The PDK used here is IHP SG13G2 with a modified .lib file: the timing, capacitance and power values were changed, while the .lef, .gds and wire RC files are unchanged. All results below are for the modified .lib, and differ from what the original PDK gives.

## src/rtl/ifetch_pq.sv

```systemverilog
// Prefetching instruction-fetch stage: credit-limited in-order requests, DEPTH-entry
// return queue, one instruction per cycle to decode, branch flush with stale-response drop.
`timescale 1ns/1ps
module ifetch_pq #(
    parameter int unsigned     ADDR     = 16,
    parameter int unsigned     WORD     = 32,
    parameter int unsigned     DEPTH    = 4,
    parameter logic [ADDR-1:0] RESET_PC = {ADDR{1'b0}},
    parameter logic [ADDR-1:0] INC      = {{(ADDR-1){1'b0}}, 1'b1}
) (
    input  logic            clk,
    input  logic            rst,
    output logic            mem_req_o,
    output logic [ADDR-1:0] mem_addr_o,
    input  logic            mem_gnt_i,
    input  logic            mem_rvalid_i,
    input  logic [WORD-1:0] mem_rdata_i,
    input  logic            branch_i,
    input  logic [ADDR-1:0] branch_addr_i,
    input  logic            stall_i,
    output logic            inst_valid_o,
    output logic [WORD-1:0] inst_o,
    output logic [ADDR-1:0] inst_addr_o
);

    localparam int unsigned CW = $clog2(DEPTH) + 1;
    localparam int unsigned PW = $clog2(DEPTH);

    logic [ADDR-1:0] pc_q, pc_d;
    logic [ADDR-1:0] head_addr_q, head_addr_d;
    logic [CW-1:0]   out_cnt_q, out_cnt_d;
    logic [CW-1:0]   drop_cnt_q, drop_cnt_d;
    logic [CW-1:0]   count_q, count_d;
    logic [PW-1:0]   rd_ptr_q, rd_ptr_d;
    logic [PW-1:0]   wr_ptr_q, wr_ptr_d;
    logic [WORD-1:0] queue_q [DEPTH];

    logic [CW:0]     credit_sum_s;
    logic [CW:0]     stale_sum_s;
    logic            fire_s;
    logic            drop_s;
    logic            push_s;
    logic            pop_s;

    // Credit counts both outstanding requests and queued words so the queue can never overflow.
    assign credit_sum_s = {1'b0, out_cnt_q} + {1'b0, count_q};
    assign stale_sum_s  = {1'b0, drop_cnt_q} + {1'b0, out_cnt_q};
    assign mem_req_o    = !rst && !branch_i && (credit_sum_s < (CW+1)'(DEPTH));
    assign fire_s       = mem_req_o && mem_gnt_i;
    assign drop_s       = mem_rvalid_i && (drop_cnt_q != {CW{1'b0}});
    assign push_s       = mem_rvalid_i && !drop_s && (out_cnt_q != {CW{1'b0}}) && !branch_i;
    assign pop_s        = (count_q != {CW{1'b0}}) && !stall_i && !branch_i;

    assign mem_addr_o   = pc_q;
    assign inst_valid_o = (count_q != {CW{1'b0}});
    assign inst_o       = queue_q[rd_ptr_q];
    assign inst_addr_o  = head_addr_q;

    // Next-state for PC, counters and queue pointers; a branch overrides everything else.
    always_comb begin
        pc_d        = pc_q;
        head_addr_d = head_addr_q;
        out_cnt_d   = out_cnt_q;
        drop_cnt_d  = drop_cnt_q;
        count_d     = count_q;
        rd_ptr_d    = rd_ptr_q;
        wr_ptr_d    = wr_ptr_q;
        if (branch_i) begin
            pc_d        = branch_addr_i;
            head_addr_d = branch_addr_i;
            count_d     = {CW{1'b0}};
            rd_ptr_d    = {PW{1'b0}};
            wr_ptr_d    = {PW{1'b0}};
            out_cnt_d   = {CW{1'b0}};
            // Every live request becomes stale; a response landing now retires one of them.
            if (mem_rvalid_i && (stale_sum_s != {(CW+1){1'b0}})) begin
                drop_cnt_d = CW'(stale_sum_s - {{CW{1'b0}}, 1'b1});
            end else begin
                drop_cnt_d = CW'(stale_sum_s);
            end
        end else begin
            if (fire_s) begin
                pc_d = pc_q + INC;
            end else begin
                pc_d = pc_q;
            end
            out_cnt_d  = out_cnt_q + CW'(fire_s) - CW'(push_s);
            drop_cnt_d = drop_cnt_q - CW'(drop_s);
            count_d    = count_q + CW'(push_s) - CW'(pop_s);
            if (push_s) begin
                wr_ptr_d = wr_ptr_q + PW'(1'b1);
            end else begin
                wr_ptr_d = wr_ptr_q;
            end
            if (pop_s) begin
                rd_ptr_d    = rd_ptr_q + PW'(1'b1);
                head_addr_d = head_addr_q + INC;
            end else begin
                rd_ptr_d    = rd_ptr_q;
                head_addr_d = head_addr_q;
            end
        end
    end

    // Control state registers.
    always_ff @(posedge clk or posedge rst) begin
        if (rst) begin
            pc_q        <= RESET_PC;
            head_addr_q <= RESET_PC;
            out_cnt_q   <= {CW{1'b0}};
            drop_cnt_q  <= {CW{1'b0}};
            count_q     <= {CW{1'b0}};
            rd_ptr_q    <= {PW{1'b0}};
            wr_ptr_q    <= {PW{1'b0}};
        end else begin
            pc_q        <= pc_d;
            head_addr_q <= head_addr_d;
            out_cnt_q   <= out_cnt_d;
            drop_cnt_q  <= drop_cnt_d;
            count_q     <= count_d;
            rd_ptr_q    <= rd_ptr_d;
            wr_ptr_q    <= wr_ptr_d;
        end
    end

    // Queue storage; cleared on reset so inst_o reads zero out of reset.
    always_ff @(posedge clk or posedge rst) begin
        if (rst) begin
            for (int i = 0; i < int'(DEPTH); i++) begin
                queue_q[i] <= {WORD{1'b0}};
            end
        end else if (push_s) begin
            queue_q[wr_ptr_q] <= mem_rdata_i;
        end else begin
            queue_q[wr_ptr_q] <= queue_q[wr_ptr_q];
        end
    end

endmodule

```

## config.mk

```make
export PLATFORM = ihp-sg13g2
export DESIGN_NAME = ifetch_pq
export DESIGN_NICKNAME = d
export VERILOG_FILES = /design/src/rtl/ifetch_pq.sv
export SDC_FILE = /design/constraint.sdc
export NUM_CORES = 1
export LEC_CHECK = 0
export BUFFER_PORTS_ARGS = -buffer_cell sg13g2_buf_2
export CAP_MARGIN = 30
export CORE_UTILIZATION = 50
export CTS_CLUSTER_DIAMETER = 100
export DETAILED_ROUTE_END_ITERATION = 16
export LIB_FILES = /design/modified/sg13g2_stdcell_typ_1p20V_25C.lib
export PLACE_DENSITY_LB_ADDON = 0.3
export SLEW_MARGIN = 20
export SYNTH_ARGS = -nofsm -noshare
export SYNTH_HDL_FRONTEND = slang
export SYNTH_SLANG_ARGS = --single-unit
```

## constraint.sdc

```tcl
create_clock -name clk -period 3.8 [get_ports clk]
set_clock_uncertainty 0.2 [all_clocks]
set_input_delay 0.76 -clock clk [delete_from_list [all_inputs] [get_ports clk]]
set_output_delay 0.76 -clock clk [all_outputs]
set_load 0.02 [all_outputs]
```

## ihp-sg13g2_excerpts/config.mk

```make
# Excerpt of ihp-sg13g2/config.mk
# A value set with ?= is a default, which the design's own settings replace.
export DONT_USE_CELLS += \
sg13g2_lgcp_1 \
sg13g2_sighold \
sg13g2_slgcp_1 \
sg13g2_dfrbp_2
export MIN_ROUTING_LAYER    ?= Metal2
export MAX_ROUTING_LAYER    ?= Metal5
```

## ihp-sg13g2_excerpts/tech.lef

```lef
# Excerpt of ihp-sg13g2/lef/sg13g2_tech.lef
LAYER Metal1
  TYPE ROUTING ;
  DIRECTION HORIZONTAL ;
  PITCH 0.42 ;
  WIDTH 0.16 ;
END Metal1
LAYER Metal2
  TYPE ROUTING ;
  DIRECTION VERTICAL ;
  PITCH 0.48 ;
  WIDTH 0.20 ;
END Metal2
LAYER Metal3
  TYPE ROUTING ;
  DIRECTION HORIZONTAL ;
  PITCH 0.42 ;
  WIDTH 0.20 ;
END Metal3
LAYER Metal4
  TYPE ROUTING ;
  DIRECTION VERTICAL ;
  PITCH 0.48 ;
  WIDTH 0.20 ;
END Metal4
LAYER Metal5
  TYPE ROUTING ;
  DIRECTION HORIZONTAL ;
  PITCH 0.42 ;
  WIDTH 0.20 ;
END Metal5
# Excerpt of ihp-sg13g2/lef/sg13g2_stdcell.lef
SITE CoreSite
  CLASS CORE ;
  SIZE 0.48 BY 3.78 ;
END CoreSite
```

## ihp-sg13g2_excerpts/setRC.tcl

```tcl
# Excerpt of ihp-sg13g2/setRC.tcl
# kohm/um and pF/um, for estimates until the routed wires are extracted.
set_layer_rc -layer Metal2 -resistance 2.53519E-03 -capacitance 1.69121E-04
set_layer_rc -layer Metal3 -resistance 1.54329E-03 -capacitance 1.82832E-04
set_layer_rc -layer Metal4 -resistance 6.31424E-04 -capacitance 1.66454E-04
set_layer_rc -layer Metal5 -resistance 6.84051E-04 -capacitance 8.57431E-05
set_wire_rc -signal -resistance 2.07259E-03 -capacitance 1.73072E-04
set_wire_rc -clock -resistance 2.48603E-03 -capacitance 1.44812E-04
```

## ihp-sg13g2_excerpts/modified/cells.lib

```liberty
/* Modified .lib (not the original IHP SG13G2 values) */
/* Excerpt of the modified library that the flow read. It holds, for a selection of cell families,
   the type with the most instances after synthesis of the first run. It also covers part of the
   worst setup path after layout of the first run. Delay tables are given for some arcs of that
   path, cut to the rows and columns near its slews and loads. Where several tables fit an arc's
   edges, the slowest sets its delay; tables that set no delay on this path are left out. The other
   tables are samples, cut to their first index points. Other cells, attributes and tables are
   omitted. */
/* /design/modified/sg13g2_stdcell_typ_1p20V_25C.lib (modified) */
library (sg13g2_stdcell_typ_1p20V_25C) {
  delay_model : table_lookup;
  capacitive_load_unit (1,pf);
  leakage_power_unit : "1pW";
  time_unit : "1ns";
  voltage_unit : "1V";
  nom_voltage : 1.2;
  power_lut_template (POWER_7x7ds1) {
    variable_1 : input_transition_time;
    variable_2 : total_output_net_capacitance;
  }
  lu_table_template (TIMING_DELAY_7x7ds1) {
    variable_1 : input_net_transition;
    variable_2 : total_output_net_capacitance;
  }
  power_lut_template (passive_POWER_7x1ds1) {
    variable_1 : input_transition_time;
  }
  cell (sg13g2_a21oi_1) {
    area : 9.072;
    cell_leakage_power : 144.241;
    pin (Y) {
      direction : "output";
      function : "!((A1*A2)+B1)";
      timing () {
        related_pin : "A1";
        timing_sense : negative_unate;
        timing_type : combinational;
        cell_rise (TIMING_DELAY_7x7ds1) {
          index_1 ("0.0186, 0.0966, 0.174");
          index_2 ("0.001, 0.0234");
          values ( \
            "0.0375282, 0.142962", \
            "0.0581182, 0.16893", \
            "0.0693893, 0.190762" \
          );
        }
      }
    }
    pin (A1) {
      direction : "input";
      capacitance : 0.00277281;
    }
    pin (A2) {
      direction : "input";
      capacitance : 0.00280553;
    }
    pin (B1) {
      direction : "input";
      capacitance : 0.00264803;
    }
  }
  cell (sg13g2_and2_1) {
    area : 9.072;
    cell_leakage_power : 127.977;
    pin (X) {
      direction : "output";
      function : "(A*B)";
      timing () {
        related_pin : "A";
        timing_sense : positive_unate;
        timing_type : combinational;
        cell_rise (TIMING_DELAY_7x7ds1) {
          index_1 ("0.0186, 0.0966");
          index_2 ("0.001, 0.0234, 0.039");
          values ( \
            "0.0437563, 0.0891541, 0.117998", \
            "0.0650016, 0.111042, 0.139836" \
          );
        }
      }
    }
    pin (A) {
      direction : "input";
      capacitance : 0.00246628;
    }
    pin (B) {
      direction : "input";
      capacitance : 0.00246004;
    }
  }
  cell (sg13g2_buf_1) {
    area : 7.2576;
    cell_leakage_power : 140.103;
    pin (X) {
      direction : "output";
      function : "A";
      timing () {
        related_pin : "A";
        timing_sense : positive_unate;
        timing_type : combinational;
        cell_rise (TIMING_DELAY_7x7ds1) {
          index_1 ("0.174, 0.3294");
          index_2 ("0.039, 0.0648, 0.108, 0.18");
          values ( \
            "0.190765, 0.254788, 0.361742, 0.540147", \
            "0.219106, 0.282839, 0.389668, 0.5679" \
          );
        }
      }
    }
    pin (A) {
      direction : "input";
      capacitance : 0.00251236;
    }
  }
  cell (sg13g2_buf_2) {
    area : 9.072;
    pin (X) {
      direction : "output";
      function : "A";
      timing () {
        related_pin : "A";
        timing_sense : positive_unate;
        timing_type : combinational;
        cell_fall (TIMING_DELAY_7x7ds1) {
          index_1 ("0.0186, 0.0966");
          index_2 ("0.001, 0.0468");
          values ( \
            "0.0543325, 0.109086", \
            "0.0866225, 0.142533" \
          );
        }
      }
    }
    pin (A) {
      direction : "input";
      capacitance : 0.00290738;
    }
  }
  cell (sg13g2_dfrbpq_1) {
    area : 48.9888;
    cell_leakage_power : 944.455;
    pin (Q) {
      direction : "output";
      function : "IQ";
      timing () {
        related_pin : "CLK";
        timing_sense : non_unate;
        timing_type : rising_edge;
        cell_rise (TIMING_DELAY_7x7ds1) {
          index_1 ("0.0186, 0.0966");
          index_2 ("0.039, 0.0648, 0.108");
          values ( \
            "0.233087, 0.296333, 0.40153", \
            "0.266758, 0.329688, 0.434955" \
          );
        }
      }
    }
    pin (CLK) {
      direction : "input";
      capacitance : 0.0034621;
      internal_power () {
        rise_power (passive_POWER_7x1ds1) {
          index_1 ("0.0186, 0.0966, 0.174");
          values ( \
            "0.0144713, 0.0139653, 0.0139998" \
          );
        }
      }
    }
    pin (D) {
      direction : "input";
      capacitance : 0.00177452;
    }
    pin (RESET_B) {
      direction : "input";
      capacitance : 0.00635832;
    }
    ff (IQ,IQN) {
      clear : "RESET_B'";
      clocked_on : "CLK";
      next_state : "D";
    }
  }
  cell (sg13g2_inv_1) {
    area : 5.4432;
    cell_leakage_power : 95.1348;
    pin (Y) {
      direction : "output";
      function : "!(A)";
      timing () {
        related_pin : "A";
        timing_sense : negative_unate;
        timing_type : combinational;
        cell_rise (TIMING_DELAY_7x7ds1) {
          index_1 ("0.0186, 0.0966");
          index_2 ("0.001, 0.0234");
          values ( \
            "0.0162461, 0.0670686", \
            "0.0314684, 0.100629" \
          );
        }
      }
    }
    pin (A) {
      direction : "input";
      capacitance : 0.00263805;
    }
  }
  cell (sg13g2_mux2_1) {
    area : 18.144;
    cell_leakage_power : 238.949;
    pin (X) {
      direction : "output";
      function : "(!S*A0)+(S*A1)";
      internal_power () {
        related_pin : "S";
        rise_power (POWER_7x7ds1) {
          index_1 ("0.0186, 0.0966, 0.174");
          index_2 ("0.001, 0.0234, 0.039");
          values ( \
            "0.0108921, 0.0113488, 0.0113818", \
            "0.0107825, 0.0112161, 0.0112862", \
            "0.0107451, 0.0110937, 0.0111676" \
          );
        }
      }
    }
    pin (A0) {
      direction : "input";
      capacitance : 0.00275274;
    }
    pin (A1) {
      direction : "input";
      capacitance : 0.00285576;
    }
    pin (S) {
      direction : "input";
      capacitance : 0.00499981;
    }
  }
  cell (sg13g2_mux4_1) {
    area : 38.1024;
    pin (X) {
      direction : "output";
      function : "(A0*(!S0*!S1))+(A1*(S0*!S1))+(A2*(!S0*S1))+(A3*(S0*S1))";
      timing () {
        related_pin : "S0";
        timing_sense : negative_unate;
        timing_type : combinational;
        when : "(A2 * !A3 * S1)";
        cell_fall (TIMING_DELAY_7x7ds1) {
          index_1 ("0.174, 0.3294, 0.6408");
          index_2 ("0.001, 0.0234");
          values ( \
            "0.249298, 0.326784", \
            "0.284974, 0.362277", \
            "0.338274, 0.415835" \
          );
        }
      }
    }
    pin (A0) {
      direction : "input";
      capacitance : 0.00275458;
    }
    pin (A1) {
      direction : "input";
      capacitance : 0.00273214;
    }
    pin (A2) {
      direction : "input";
      capacitance : 0.00275324;
    }
    pin (A3) {
      direction : "input";
      capacitance : 0.00281438;
    }
    pin (S0) {
      direction : "input";
      capacitance : 0.00816629;
    }
    pin (S1) {
      direction : "input";
      capacitance : 0.00496787;
    }
  }
  cell (sg13g2_nand2_1) {
    area : 7.2576;
    cell_leakage_power : 118.619;
    pin (Y) {
      direction : "output";
      function : "!(A*B)";
      timing () {
        related_pin : "A";
        timing_sense : negative_unate;
        timing_type : combinational;
        cell_rise (TIMING_DELAY_7x7ds1) {
          index_1 ("0.0186, 0.0966");
          index_2 ("0.001, 0.0234, 0.039");
          values ( \
            "0.0145395, 0.0555906, 0.0832614", \
            "0.0279716, 0.0828883, 0.111546" \
          );
        }
      }
    }
    pin (A) {
      direction : "input";
      capacitance : 0.00274163;
    }
    pin (B) {
      direction : "input";
      capacitance : 0.00282921;
    }
  }
  cell (sg13g2_nor2_1) {
    area : 7.2576;
    cell_leakage_power : 98.679;
    pin (Y) {
      direction : "output";
      function : "!(A+B)";
      timing () {
        related_pin : "A";
        timing_sense : negative_unate;
        timing_type : combinational;
        cell_rise (TIMING_DELAY_7x7ds1) {
          index_1 ("0.0186, 0.0966");
          index_2 ("0.001, 0.0234, 0.039");
          values ( \
            "0.0511764, 0.210959, 0.320489", \
            "0.0800449, 0.248929, 0.358828" \
          );
        }
      }
    }
    pin (A) {
      direction : "input";
      capacitance : 0.00340556;
    }
    pin (B) {
      direction : "input";
      capacitance : 0.00326935;
    }
  }
  cell (sg13g2_o21ai_1) {
    area : 9.072;
    cell_leakage_power : 158.3;
    pin (Y) {
      direction : "output";
      function : "!((A1+A2)*B1)";
      timing () {
        related_pin : "A1";
        timing_sense : negative_unate;
        timing_type : combinational;
        cell_rise (TIMING_DELAY_7x7ds1) {
          index_1 ("0.0186, 0.0966, 0.174");
          index_2 ("0.001, 0.0234");
          values ( \
            "0.0507995, 0.169957", \
            "0.0724647, 0.194584", \
            "0.0865518, 0.215661" \
          );
        }
      }
    }
    pin (A1) {
      direction : "input";
      capacitance : 0.00333783;
    }
    pin (A2) {
      direction : "input";
      capacitance : 0.00330719;
    }
    pin (B1) {
      direction : "input";
      capacitance : 0.00317753;
    }
  }
  cell (sg13g2_or4_1) {
    area : 14.5152;
    cell_leakage_power : 201.057;
    pin (X) {
      direction : "output";
      function : "(A+B+C+D)";
      timing () {
        related_pin : "A";
        timing_sense : positive_unate;
        timing_type : combinational;
        cell_rise (TIMING_DELAY_7x7ds1) {
          index_1 ("0.0186, 0.0966, 0.174");
          index_2 ("0.001, 0.0234, 0.039");
          values ( \
            "0.0560665, 0.113869, 0.150542", \
            "0.0918229, 0.149498, 0.186184", \
            "0.116531, 0.175231, 0.211784" \
          );
        }
      }
    }
    pin (A) {
      direction : "input";
      capacitance : 0.00266549;
    }
    pin (B) {
      direction : "input";
      capacitance : 0.00257206;
    }
    pin (C) {
      direction : "input";
      capacitance : 0.00253832;
    }
    pin (D) {
      direction : "input";
      capacitance : 0.00245376;
    }
  }
  cell (sg13g2_xnor2_1) {
    area : 14.5152;
    cell_leakage_power : 198.662;
    pin (Y) {
      direction : "output";
      function : "!(A^B)";
      timing () {
        related_pin : "A";
        timing_sense : non_unate;
        timing_type : combinational;
        cell_rise (TIMING_DELAY_7x7ds1) {
          index_1 ("0.0186, 0.0966, 0.174");
          index_2 ("0.001, 0.0234, 0.039");
          values ( \
            "0.0603797, 0.206921, 0.306745", \
            "0.090951, 0.242627, 0.342856", \
            "0.109942, 0.273467, 0.374562" \
          );
        }
      }
      internal_power () {
        related_pin : "B";
        rise_power (POWER_7x7ds1) {
          index_1 ("0.0186, 0.0966");
          index_2 ("0.001, 0.0234");
          values ( \
            "0.00644327, 0.0064165", \
            "0.00617015, 0.00629785" \
          );
        }
      }
    }
    pin (A) {
      direction : "input";
      capacitance : 0.0059591;
    }
    pin (B) {
      direction : "input";
      capacitance : 0.00539361;
    }
  }
}
```

Results with the modified .lib:
Yosys cells after proc, flatten, opt, wreduce, memory -nomap -nowiden
Cells that the tools add are included.
- flip-flop bits (word level): 173
- input bits: 54
- output and inout bits: 66
- logic and storage cells: 74
- add/sub/neg operators: 12
- magnitude comparators: 4
- mux-type cells: 23
- bitwise operators: 2
- reduce and logical (&&, ||, !) cells: 22
- operators with widths (kind ; number):
    128-bit bitwise mux ; 2
    32-bit two-way mux ; 5
    32-bit binary-select mux with 2-bit select ; 2
    128-bit two-way mux ; 1
    32-bit demux with 2-bit select ; 1
    16-bit two-way mux ; 4
    16-bit by 1-bit adder with 16-bit output, second input constant ; 2
    3-bit two-way mux ; 4
    1-bit logical AND ; 11
    3-bit nonzero test ; 3
    3-bit by 1-bit subtractor with 3-bit output ; 3
    3-bit by 3-bit adder with 4-bit output ; 2
    2-bit two-way mux ; 4
    3-bit by 1-bit adder with 3-bit output ; 2
    3-bit >= comparator, second input constant ; 2
    2-bit inverter with 3-bit output ; 2
    2-bit nonzero test ; 3
    2-bit by 1-bit adder with 2-bit output, second input constant ; 2
    1-bit zero test ; 4
    4-bit by 3-bit < comparator with 1-bit output, second input constant ; 1
    4-bit nonzero test ; 1
    3-bit by 1-bit < comparator with 1-bit output, second input constant ; 1
    3-bit by 1-bit subtractor with 3-bit output, second input constant ; 1

Longest topological paths before layout
Gate-level depths: netlist of the first run.
- depth in word-level cells: 9
- depth in mapped cells: 8
- gate-level depth less buffers: 5

Worst setup path after synthesis of the first run
No wires, ideal clock.
- path kind: input to output
- start point: in branch_i
- end point: out mem_req_o
- data arrival time: 1266 ps
- required time: 2840 ps
- setup slack: 1574 ps
- stages on the path: 5
- buffers on the path: 3
- path through: buf_4 -> or4_1 -> a221oi_1 -> buf_2 -> buf_2
- word-level cells in the longest chain between the ends: 3
- ends and longest elaborated chain (what ; line ; text):
    start, declared ; 18 ; input logic branch_i,
    1-bit zero test ; 48 ; assign mem_req_o = !rst && !branch_i && (credit_sum_s < (CW+1)'(DEPTH));
    1-bit logical AND (2 in a row) ; 48 ;
    end, declared ; 13 ; output logic mem_req_o,
Every way passes these cells.

Worst setup path in the final report of the first run
- start point: reg rd_ptr_q[1]
- end point: out inst_o[15]
- word-level cells in the longest chain between the ends: 4
- ends and longest elaborated chain (what ; line ; text):
    start, declared ; 34 ; logic [PW-1:0] rd_ptr_q, rd_ptr_d;
    start signal, assigned ; 113 ; rd_ptr_q <= {PW{1'b0}};
    start signal, assigned ; 121 ; rd_ptr_q <= rd_ptr_d;
    2-bit inverter with 3-bit output (implied by the code) ; 56 ; assign inst_o = queue_q[rd_ptr_q];
    32-bit binary-select mux with 2-bit select ; 56 ;
    32-bit two-way mux (implied by the code) (2 in a row) ; 56 ;
    end, declared ; 22 ; output logic [WORD-1:0] inst_o,
Every way passes these cells. The select of a mux whose other input is x is not followed.

The excerpt's cells in the synthesized netlist of the first run
- cells by type (cell type ; number ; area (µm²)):
    dfrbpq_1 ; 173 ; 8475.1
    mux2_1 ; 150 ; 2721.6
    mux4_1 ; 64 ; 2438.6
    buf_1 ; 38 ; 275.8
    xnor2_1 ; 23 ; 333.8
    nand2_1 ; 21 ; 152.4
    nor2_1 ; 19 ; 137.9
    o21ai_1 ; 17 ; 154.2
    inv_1 ; 16 ; 87.1
    a21oi_1 ; 15 ; 136.1
    buf_2 ; 9 ; 81.6
    and2_1 ; 7 ; 63.5
    or4_1 ; 3 ; 43.5
    other types (25) ; 137 ; 1970.2
    total ; 692 ; 17071.5

Worst setup path after layout of the first run, arc by arc
Loads are pin plus wire capacitance. Wire resistance can move a delay away from a plain table lookup.
- path kind: register to output
- clock arrival at the launching flip-flop: 0.3367 ns
- arcs (cell type ; timing arc ; edge in and out ; wire delay to the input (ns) ; input transition (ns) ; fanout ; load capacitance (pF) ; arc delay (ns)):
    dfrbpq_1 ; CLK -> Q ; rise -> rise ; 0.0000 ; 0.0244 ; 8 ; 0.0593 ; 0.2844
    buf_1 ; A -> X ; rise -> rise ; 0.0017 ; 0.2150 ; 6 ; 0.0725 ; 0.2807
    buf_1 ; A -> X ; rise -> rise ; 0.0008 ; 0.2657 ; 7 ; 0.0857 ; 0.3212
    mux4_1 ; S0 -> X ; rise -> fall ; 0.0005 ; 0.3132 ; 1 ; 0.0128 ; 0.3220
    buf_2 ; A -> X ; fall -> fall ; 0.0002 ; 0.0696 ; 1 ; 0.0228 ; 0.1016
- data arrival time: 1.6502 ns
- required time: 2.8400 ns
- setup slack: 1.1898 ns

Results with the modified .lib:
==> flow_summary_export.csv, run 1 <==
group,metric,value,unit
outcome,status,"complete, but fails checks",
outcome,violations,"max-fanout violations",
cts,cts.path.max_buffers,3,
worst_hold_path,hp-class,"flip-flop to flip-flop",
floorplanning,die_height,220,um
cts,cts_root_buf,"buf_8",
final_layout,final_cells,895,
global_route,antenna_found_initial,0,
cts,postCtsSetupRepairBufs,0,
global_route,grt_pass1_vias,7016,
setup_path,end_kind,"output pin",
setup_path,path_cells,"buf_1, buf_1, mux4_1, buf_2",
sta,setup_tns,0,ps
sta,fin_crit_sh,68.7,%
final_layout,nets,938,
route,dr.pass1.iters,4,
placement,place_ws,1150,ps
setup_path,critPathKind,"flip-flop to output pin",
global_route,grt_max_degree,17,
setup_path,path_buf_inv,3,
run,cap_viol_max_count,0,
floorplanning,tap_cells,0,
synthesis,synth_top_area_cell,"dfrbpq_1",
sta,setup_viol,0,
cts,cts_made_buffers,49,
synthesis,synth.yosys.seq_area_share,49.6,%
sta,rsz0062_at_grt,"false",
sta,hold_violations,0,
synthesis,synthTopCellsByArea,"dfrbpq_1 50%, mux2_1 16%, mux4_1 14%, mux2_2 3.5%, xnor2_1 2.0%",
sta,max_freq,383,MHz
route,first_iter_violations,267,
cts,cts_hold_buffers,0,
placement,dpl.hpwl,23.9,mm
cts,cts_tree,"built",
cts,cts_sinks,173,
route,vias_per_cell,7.08,
global_route,gr-usage-all-layers,8.91,%
setup_path,worstPathArrival,1650,ps
synthesis,ys.flop_type,"dfrbpq_1",
power_and_ir_drop,p_leak,1790,nW
cts,htree_levels,5,
synthesis,netlist_instances,692,
floorplanning,io-pin-count,120,
sta,worstMarginPinSlew,621,ps
synthesis,synth.most_common_cell,"dfrbpq_1",
global_route,grt-ovfl-total,0,
floorplanning,rows,48,
sta,fin_crit,2610,ps
power_and_ir_drop,p_per_area,332,mW/mm^2
synthesis,ys_top_cells_by_count,"173 x dfrbpq_1, 150 x mux2_1, 64 x mux4_1, 38 x buf_1, 30 x mux2_2",
route,drcViolationCount,0,
floorplanning,die_w,220,um
setup_path,cp-start-kind,"flip-flop",
cts,cts_resized,0,
final_layout,drive_above_1_share,24.8,%
setup_path,critPathMaxStageDelay,320,ps
final_layout,area_growth_syn_to_layout,15.9,%
sta,fin_ws,1190,ps
floorplanning,dieArea,0.0483,mm^2
route,vias,6339,
setup_path,cpMaxStageDelayCell,"buf_1",
synthesis,yosysWarnings,1,
synthesis,syn_avg_cell_area,24.7,um^2
setup_path,crit_family,"buffers and inverters",
setup_path,rr_worst_depth,7,
global_route,grt_pass1_wl,50.0,mm
placement,gp_congestion,0.551,
setup_path,path_max_fanout,8,
route,routed_wl,32.5,mm
setup_path,crit_path_frequent_cell,"buf_1",
sta,fanout_violations,1,
route,antenna_left,0,
placement,io_buffers,119,
final_layout,fin_area,0.0198,mm^2
synthesis,synth_top_area_share,49.6,%
sta,finalMaxSlewViolations,0,
cts,clk_pin_slew,30,ps
setup_path,worst_ep_required_time,2840,ps
floorplanning,start_util,51.0,%
worst_hold_path,whs_path_depth,2,
route,wire_per_inst,36.3,um
synthesis,synth_area,0.0171,mm^2
cts,insertion_delay,340,ps
synthesis,synth.distinct_cells,38,
power_and_ir_drop,ir_worst_vdd,0.00632,V
placement,dpl_cell_area,0.0181,mm^2
placement,placed_cells,833,
final_layout,n_antenna_cell,0,
setup_path,crit_cells,4,
floorplanning,core,0.0334,mm^2
sta,slew_headroom,75.2,%
synthesis,ys_seq_elements,173,
synthesis,syn_nets,746,
==> worst min-delay path, delay by kind of cell, from the launching register on <==
family,cells,cell delay (ps)
flops,1,170
simple gates,2,90
==> through the flow <==
step / power [mW] / utilization (%) / hold slack [ps]
after global routing: 6.75 / 59.2 / 103
final: 6.56 / 59.2 / 95.5
after CTS: 6.58 / 59.2 / 97.5
after detailed placement: 4.94 / 54.1 / 84.1
after global placement: 4.90 / 54.1 / 81.2
after floorplan: 4.69 / - / 71.1
==> final cells by class <==
type / count / area [um^2]
Multi-Input combinational cell: 443 / 7850
Inverter: 16 / 88.9
Fill cell: 1594 / 13700
Clock buffer: 62 / 1690
Timing Repair Buffer: 201 / 1670
Sequential cell: 173 / 8480
==> cells by family (layout without fill, tap and decap cells) <==
family / count (synthesis) / in the layout / share of synthesized area [%]
AOI/OAI and AO/OA: 46 / 46 / 2.72
muxes: 244 / 244 / 33.7
buffers and inverters: 76 / 279 / 4.36
DFF: 173 / 173 / 49.6
and+or+nand+nor: 123 / 123 / 6.99
xor gates and xnor gates: 30 / 30 / 2.55
==> final timing paths <==
kind                                            start                          to  slack (ps)
max                           rd_ptr_q[1]$_DFFE_PP0P_                  inst_o[15]        1190
min                        mem_addr_o[15]$_DFFE_PP0P_  mem_addr_o[15]$_DFFE_PP0P_         100
max reg2reg                   drop_cnt_q[0]$_DFF_PP0_     queue_q[95]$_DFFE_PP0P_        1770
min reg2reg                mem_addr_o[15]$_DFFE_PP0P_  mem_addr_o[15]$_DFFE_PP0P_         100
max in group asynchronous                         rst      queue_q[9]$_DFFE_PP0P_        1990
min in group asynchronous                         rst      out_cnt_q[0]$_DFF_PP0_         450
==> state kept, by name, indices dropped and copies added (netlist names) <==
name	cells
rd_ptr_q	2
count_q	3
queue_q	128
mem_addr_o	16
inst_addr_o	16
out_cnt_q	3
wr_ptr_q	2
drop_cnt_q	3
==> metal layers <==
layer   track usage, %  wire length [um]  vias up
Metal1               -                 -     3176
Metal2            22.3             17600     3095
Metal3            14.2             14500       68
Metal4               0               367        0
Metal5               0                 0        -
==> power by group <==
group	internal, mW	switching [mW]	total, mW
logic	0.638	0.447	1.09
registers	3.68	0.154	3.84
clock network	0.961	0.676	1.64
==> layout by cell type (no fill, tap or decap), types with 3 or more instances in the layout <==
cell type	Yosys	routed
dfrbpq_1	173	173
mux2_1	150	150
buf_2	9	119
buf_1	38	82
mux4_1	64	64
buf_8	2	33
mux2_2	30	30
xnor2_1	23	23
nand2_1	21	21
nor2_1	19	19
o21ai_1	17	17
nand3_1	16	16
buf_16	3	16
a21oi_1	15	15
inv_1	16	15
buf_4	8	13
nand4_1	12	12
nor3_1	10	10
xor2_1	7	7
and2_1	7	7
nor2b_1	6	6
a21o_1	6	6
a22oi_1	5	5
nand2b_1	5	5
and3_1	4	4
nor3_2	3	3
and4_1	3	3
or4_1	3	3
a221oi_1	3	3
No activity file was read; power rests on OpenSTA's default activity.
==> run 2: changes to the inputs <==
Clock period 3.8 ns to 2.4 ns, I/O delays scaled along.
Results with the modified .lib:
==> run 2 against run 1 <==
Effect of this change: the flow still finishes with violations (max-fanout violations); register-to-register slack got worse by 1200 ps; clock-buffer cell count unchanged; combinational power is 58% higher; sequential power is 58% higher; worst setup slack got worse by 880 ps; non-clock buffer count grew 11; via count rose by 1.1%; first-iteration DRC count grew 49%; global-route usage up 0.084 points; final area increased by 0.50%; sequential share of layout area shrank 0.21 points; sequential cell count did not move; critical endpoint unchanged; highest routed layer unchanged.
==> flow_summary_export.csv, run 2 (same netlist as run 1, synthesis figures left out) <==
group,metric,value,unit
global_route,grt-ovfl-total,0,
run,cap_viol_max_count,0,
power_and_ir_drop,combPwrFrac,16.6,%
route,routed_wl,32.7,mm
sta,slew_headroom,78.4,%
power_and_ir_drop,p_int,8.37,mW
cts,cts_sinks,173,
cts,htree_levels,5,
floorplanning,start_util,51.0,%
outcome,violations,"max-fanout violations",
cts,cts_resized,0,
placement,io_buffers,119,
floorplanning,die_height,220,um
sta,hold_violations,0,
cts,cts_root_buf,"buf_8",
sta,fin_crit,2090,ps
setup_path,worst_ep_required_time,1720,ps
sta,fin_ws,313,ps
cts,cts_hold_buffers,0,
route,first_iter_violations,397,
final_layout,area_growth_syn_to_layout,16.5,%
power_and_ir_drop,power,10.4,mW
power_and_ir_drop,p_leak,1780,nW
final_layout,layout_common_cells,"173 x dfrbpq_1, 150 x mux2_1, 129 x buf_2, 83 x buf_1, 64 x mux4_1",
global_route,grt_pass1_vias,6948,
power_and_ir_drop,p_sw_share,19.4,%
final_layout,multiInputGateArea,0.00785,mm^2
route,antenna_left,0,
setup_path,crit_family,"buffers and inverters",
placement,dpl_cell_area,0.0182,mm^2
final_layout,final_common_cell,"dfrbpq_1",
global_route,grt_pass1_wl,50.2,mm
sta,rsz0062_at_grt,"false",
setup_path,crit_path_frequent_cell,"buf_1",
route,vias_per_cell,7.08,
route,dr.pass1.iters,4,
global_route,grt_max_degree,17,
setup_path,end_kind,"output pin",
worst_hold_path,hp-class,"input port to flip-flop",
floorplanning,core,0.0334,mm^2
sta,fin_crit_sh,87.0,%
cts,cts.path.max_buffers,3,
floorplanning,io-pin-count,120,
power_and_ir_drop,clockPowerShare,24.9,%
route,vias,6410,
sta,setup_viol,0,
floorplanning,dieArea,0.0483,mm^2
placement,place_ws,262,ps
setup_path,path_max_fanout,8,
setup_path,critPathMaxStageDelay,270,ps
final_layout,n_antenna_cell,0,
setup_path,cp-start-kind,"flip-flop",
final_layout,fin_area,0.0199,mm^2
sta,setup_tns,0,ps
sta,max_freq,479,MHz
power_and_ir_drop,switchingPower,2.02,mW
power_and_ir_drop,p_seq_share,58.5,%
outcome,status,"complete, but fails checks",
route,drcViolationCount,0,
floorplanning,rows,48,
setup_path,cpMaxStageDelayCell,"buf_1",
cts,cts_made_buffers,49,
setup_path,path_cells,"buf_1, buf_1, mux4_1, buf_2",
cts,postCtsSetupRepairBufs,0,
final_layout,top_register,"queue_q",
floorplanning,tap_cells,0,
sta,fanout_violations,1,
placement,gp_congestion,0.559,
final_layout,largest_reg_flops,128,
final_layout,nets,949,
setup_path,critPathKind,"flip-flop to output pin",
sta,worstMarginPinSlew,542,ps
setup_path,path_buf_inv,3,
route,wire_per_inst,36.1,um
cts,insertion_delay,340,ps
final_layout,nFillCells,1602,
setup_path,worstPathArrival,1410,ps
global_route,antenna_found_initial,0,
power_and_ir_drop,ir_worst_vdd,0.00768,V
placement,dpl.hpwl,24.3,mm
final_layout,drive_above_1_share,25.6,%
sta,finalMaxSlewViolations,0,
power_and_ir_drop,p_per_area,522,mW/mm^2
global_route,gr-usage-all-layers,8.99,%
final_layout,final-seq-area,0.00848,mm^2
cts,cts_tree,"built",
cts,clk_pin_slew,30,ps
floorplanning,die_w,220,um
==> run 2: final timing paths <==
| kind | startpoint | to | slack, ps | depth (start not counted) |
|---|---|---|---|---|
| max | rd_ptr_q[0]$_DFFE_PP0P_ | inst_o[15] | 310 | 4 |
| min | branch_addr_i[3] | inst_addr_o[3]$_DFFE_PP0P_ | 80 | 3 |
| max reg2reg | drop_cnt_q[0]$_DFF_PP0_ | queue_q[87]$_DFFE_PP0P_ | 610 | 7 |
| min reg2reg | mem_addr_o[15]$_DFFE_PP0P_ | mem_addr_o[15]$_DFFE_PP0P_ | 100 | 2 |
| max in group asynchronous | rst | queue_q[59]$_DFFE_PP0P_ | 1110 | 5 |
| min in group asynchronous | rst | queue_q[15]$_DFFE_PP0P_ | 350 | 3 |
==> run 2: through the flow <==
stage	instances	hold slack, ps	utilization, %
3_3_place_gp	844	81.1	54.4
3_5_place_dp	844	90.8	54.4
4_1_cts	906	67.5	59.5
5_1_grt	906	57.1	59.5
2_1_floorplan	692	71.1	-
6_report	906	83.0	59.5
==> run 2: metal layers <==
| layer | track usage, % | wire length, um | vias up |
|---|---|---|---|
| Metal3 | 13.8 | 14400 | 84 |
| Metal5 | 0 | 0 | - |
| Metal1 | - | - | 3203 |
| Metal2 | 23.2 | 17900 | 3123 |
| Metal4 | 0.0364 | 389 | 0 |
==> run 2: cell type report <==
cell class	instances	share of cell area (%)
multi-input combinational	443	39.5
clock buffer	62	8.51
inverter	16	0.447
sequential	173	42.6
timing repair buffer	212	8.92
==> run 2: power by group through the flow <==
stage / combinational (mW) / clock (mW) / sequential [mW]
global route: 1.83 / 2.74 / 6.11
floorplan: 1.37 / 0 / 6.06
CTS: 1.73 / 2.60 / 6.07
finish: 1.72 / 2.59 / 6.08
detailed placement: 1.72 / 0 / 6.11
global placement: 1.68 / 0 / 6.08
==> run 2: worst reg2reg max path, stage delays in order, from the launching register on <==
cell and delay [ps]:
dfrbpq_1 200, nand2b_2 100, nor4_2 240, nor2b_2 260, buf_2 160, buf_1 180
mux2_2 230, mux2_1 130
==> run 3: changes to the inputs <==
Settings changed: PLACE_DENSITY set to 0.86, PLACE_DENSITY_LB_ADDON 0.3 to not set.
Results with the modified .lib:
==> run 3 against run 2 <==
Effect of this change: the flow still finishes with violations (max-fanout violations); via count is 2.6% lower; sequential share of layout area barely moved; highest routed layer unchanged; hold slack worse by 11 ps; combinational power hardly changed; non-clock buffer count down 1; clock-buffer cell count did not move; final area barely moved; critical path depth unchanged.
==> flow_summary_export.csv, run 3 (same netlist as run 1, synthesis figures left out) <==
group,metric,value,unit
setup_path,worstPathArrival,1440,ps
cts,cts_root_buf,"buf_8",
floorplanning,tap_cells,0,
setup_path,cp-start-kind,"flip-flop",
sta,slew_headroom,78.7,%
cts,cts.path.max_buffers,3,
power_and_ir_drop,ir_worst_vdd,0.00662,V
power_and_ir_drop,clockPowerShare,25.0,%
floorplanning,start_util,51.0,%
global_route,metal2_usage,21.1,%
cts,insertion_delay,350,ps
run,cap_viol_max_count,0,
setup_path,critPathMaxStageDelay,290,ps
global_route,gr-usage-all-layers,8.74,%
power_and_ir_drop,power,10.4,mW
floorplanning,rows,48,
setup_path,path_cells,"buf_1, buf_1, mux4_1, buf_2",
final_layout,layout_common_cells,"173 x dfrbpq_1, 150 x mux2_1, 127 x buf_2, 84 x buf_1, 64 x mux4_1",
cts,cts_made_buffers,49,
sta,fanout_violations,1,
sta,hold_violations,0,
cts,postCtsSetupRepairBufs,0,
outcome,violations,"max-fanout violations",
final_layout,final_common_cell,"dfrbpq_1",
cts,cts_resized,0,
worst_hold_path,hp-class,"input port to flip-flop",
final_layout,fin_area,0.0199,mm^2
global_route,grt-busiest-layer,"Metal2",
placement,io_buffers,119,
sta,fin_crit_sh,88.1,%
sta,max_freq,473,MHz
route,wire_per_inst,34.6,um
setup_path,crit_path_frequent_cell,"buf_1",
power_and_ir_drop,p_per_area,523,mW/mm^2
cts,clk_pin_slew,30,ps
placement,dpl_cell_area,0.0182,mm^2
sta,finalMaxSlewViolations,0,
global_route,grt_pass1_wl,49.0,mm
sta,worstMarginPinSlew,533,ps
final_layout,n_antenna_cell,0,
cts,cts_hold_buffers,0,
floorplanning,dieArea,0.0483,mm^2
sta,setup_viol,0,
final_layout,nets,948,
setup_path,critPathKind,"flip-flop to output pin",
final_layout,drive_above_1_share,25.4,%
outcome,status,"complete, but fails checks",
placement,dpl.hpwl,22.9,mm
floorplanning,core,0.0334,mm^2
final_layout,nFillCells,1548,
setup_path,end_kind,"output pin",
route,vias_per_cell,6.90,
power_and_ir_drop,combPwrFrac,16.5,%
route,first_iter_violations,252,
final_layout,top_register,"queue_q",
global_route,antenna_found_initial,0,
setup_path,path_max_fanout,8,
sta,hold_ws,72.4,ps
setup_path,cpMaxStageDelayCell,"buf_1",
route,routed_wl,31.3,mm
global_route,grt_pass1_vias,6881,
cts,cts_tree,"built",
placement,gp_congestion,0.582,
route,drcViolationCount,0,
final_layout,area_growth_syn_to_layout,16.4,%
power_and_ir_drop,switchingPower,2.02,mW
final_layout,largest_reg_flops,128,
power_and_ir_drop,p_int,8.37,mW
global_route,metal3_usage,14.5,%
route,antenna_left,0,
floorplanning,die_w,220,um
sta,fin_crit,2120,ps
route,vias,6246,
floorplanning,io-pin-count,120,
global_route,grt_max_degree,17,
global_route,global_route.usage.metal4,0,%
setup_path,worst_ep_required_time,1720,ps
power_and_ir_drop,p_sw_share,19.4,%
route,dr.pass1.iters,4,
sta,rsz0062_at_grt,"false",
sta,setup_tns,0,ps
cts,cts_sinks,173,
global_route,grt-ovfl-total,0,
floorplanning,die_height,220,um
power_and_ir_drop,p_leak,1800,nW
cts,htree_levels,5,
power_and_ir_drop,p_seq_share,58.5,%
-- run 3: power by group through the flow --
stage	combinational, mW	sequential (mW)	clock (mW)
after floorplan	1.37	6.06	0
after global placement	1.67	6.09	0
after detailed placement	1.71	6.11	0
after CTS	1.72	6.08	2.61
after global routing	1.83	6.11	2.75
final	1.71	6.08	2.59
-- run 3: final cells by class --
cell class,instances,area [um^2],area share (%)
Clock buffer,62,1690,8.52
Inverter,16,88.9,0.447
Multi-Input combinational cell,443,7850,39.5
Sequential cell,173,8480,42.6
Timing Repair Buffer,211,1760,8.87
-- run 3: stage by stage --
stage	cells	utilization, %	setup slack, ps
after floorplan	692	-	93.1
after global placement	843	54.4	504
after detailed placement	843	54.4	476
after CTS	905	59.4	292
after global routing	905	59.4	156
final	905	59.4	285
-- run 3: worst paths after layout --
| kind | from | end | slack [ps] | cells past startpoint |
|---|---|---|---|---|
| worst max-delay path | rd_ptr_q[1]$_DFFE_PP0P_ | inst_o[1] | 280 | 4 |
| worst min-delay path | branch_addr_i[1] | inst_addr_o[1]$_DFFE_PP0P_ | 70 | 3 |
| worst max register to register | wr_ptr_q[1]$_DFFE_PP0P_ | queue_q[113]$_DFFE_PP0P_ | 670 | 6 |
| worst min register to register | queue_q[48]$_DFFE_PP0P_ | queue_q[48]$_DFFE_PP0P_ | 100 | 1 |
| max in group asynchronous | rst | queue_q[95]$_DFFE_PP0P_ | 1230 | 5 |
| min in group asynchronous | rst | queue_q[100]$_DFFE_PP0P_ | 320 | 3 |
-- run 3: worst max-delay path, delay by kind of cell (launching register included) --
kind	cells	cell delay, ps
buffers and inverters	3	650
DFF	1	240
muxes	1	200
-- run 3: metal layers --
metal / vias up / wire, um
Metal1: 3199 / -
Metal2: 2959 / 16300
Metal3: 88 / 14500
Metal4: 0 / 440
Metal5: - / 0
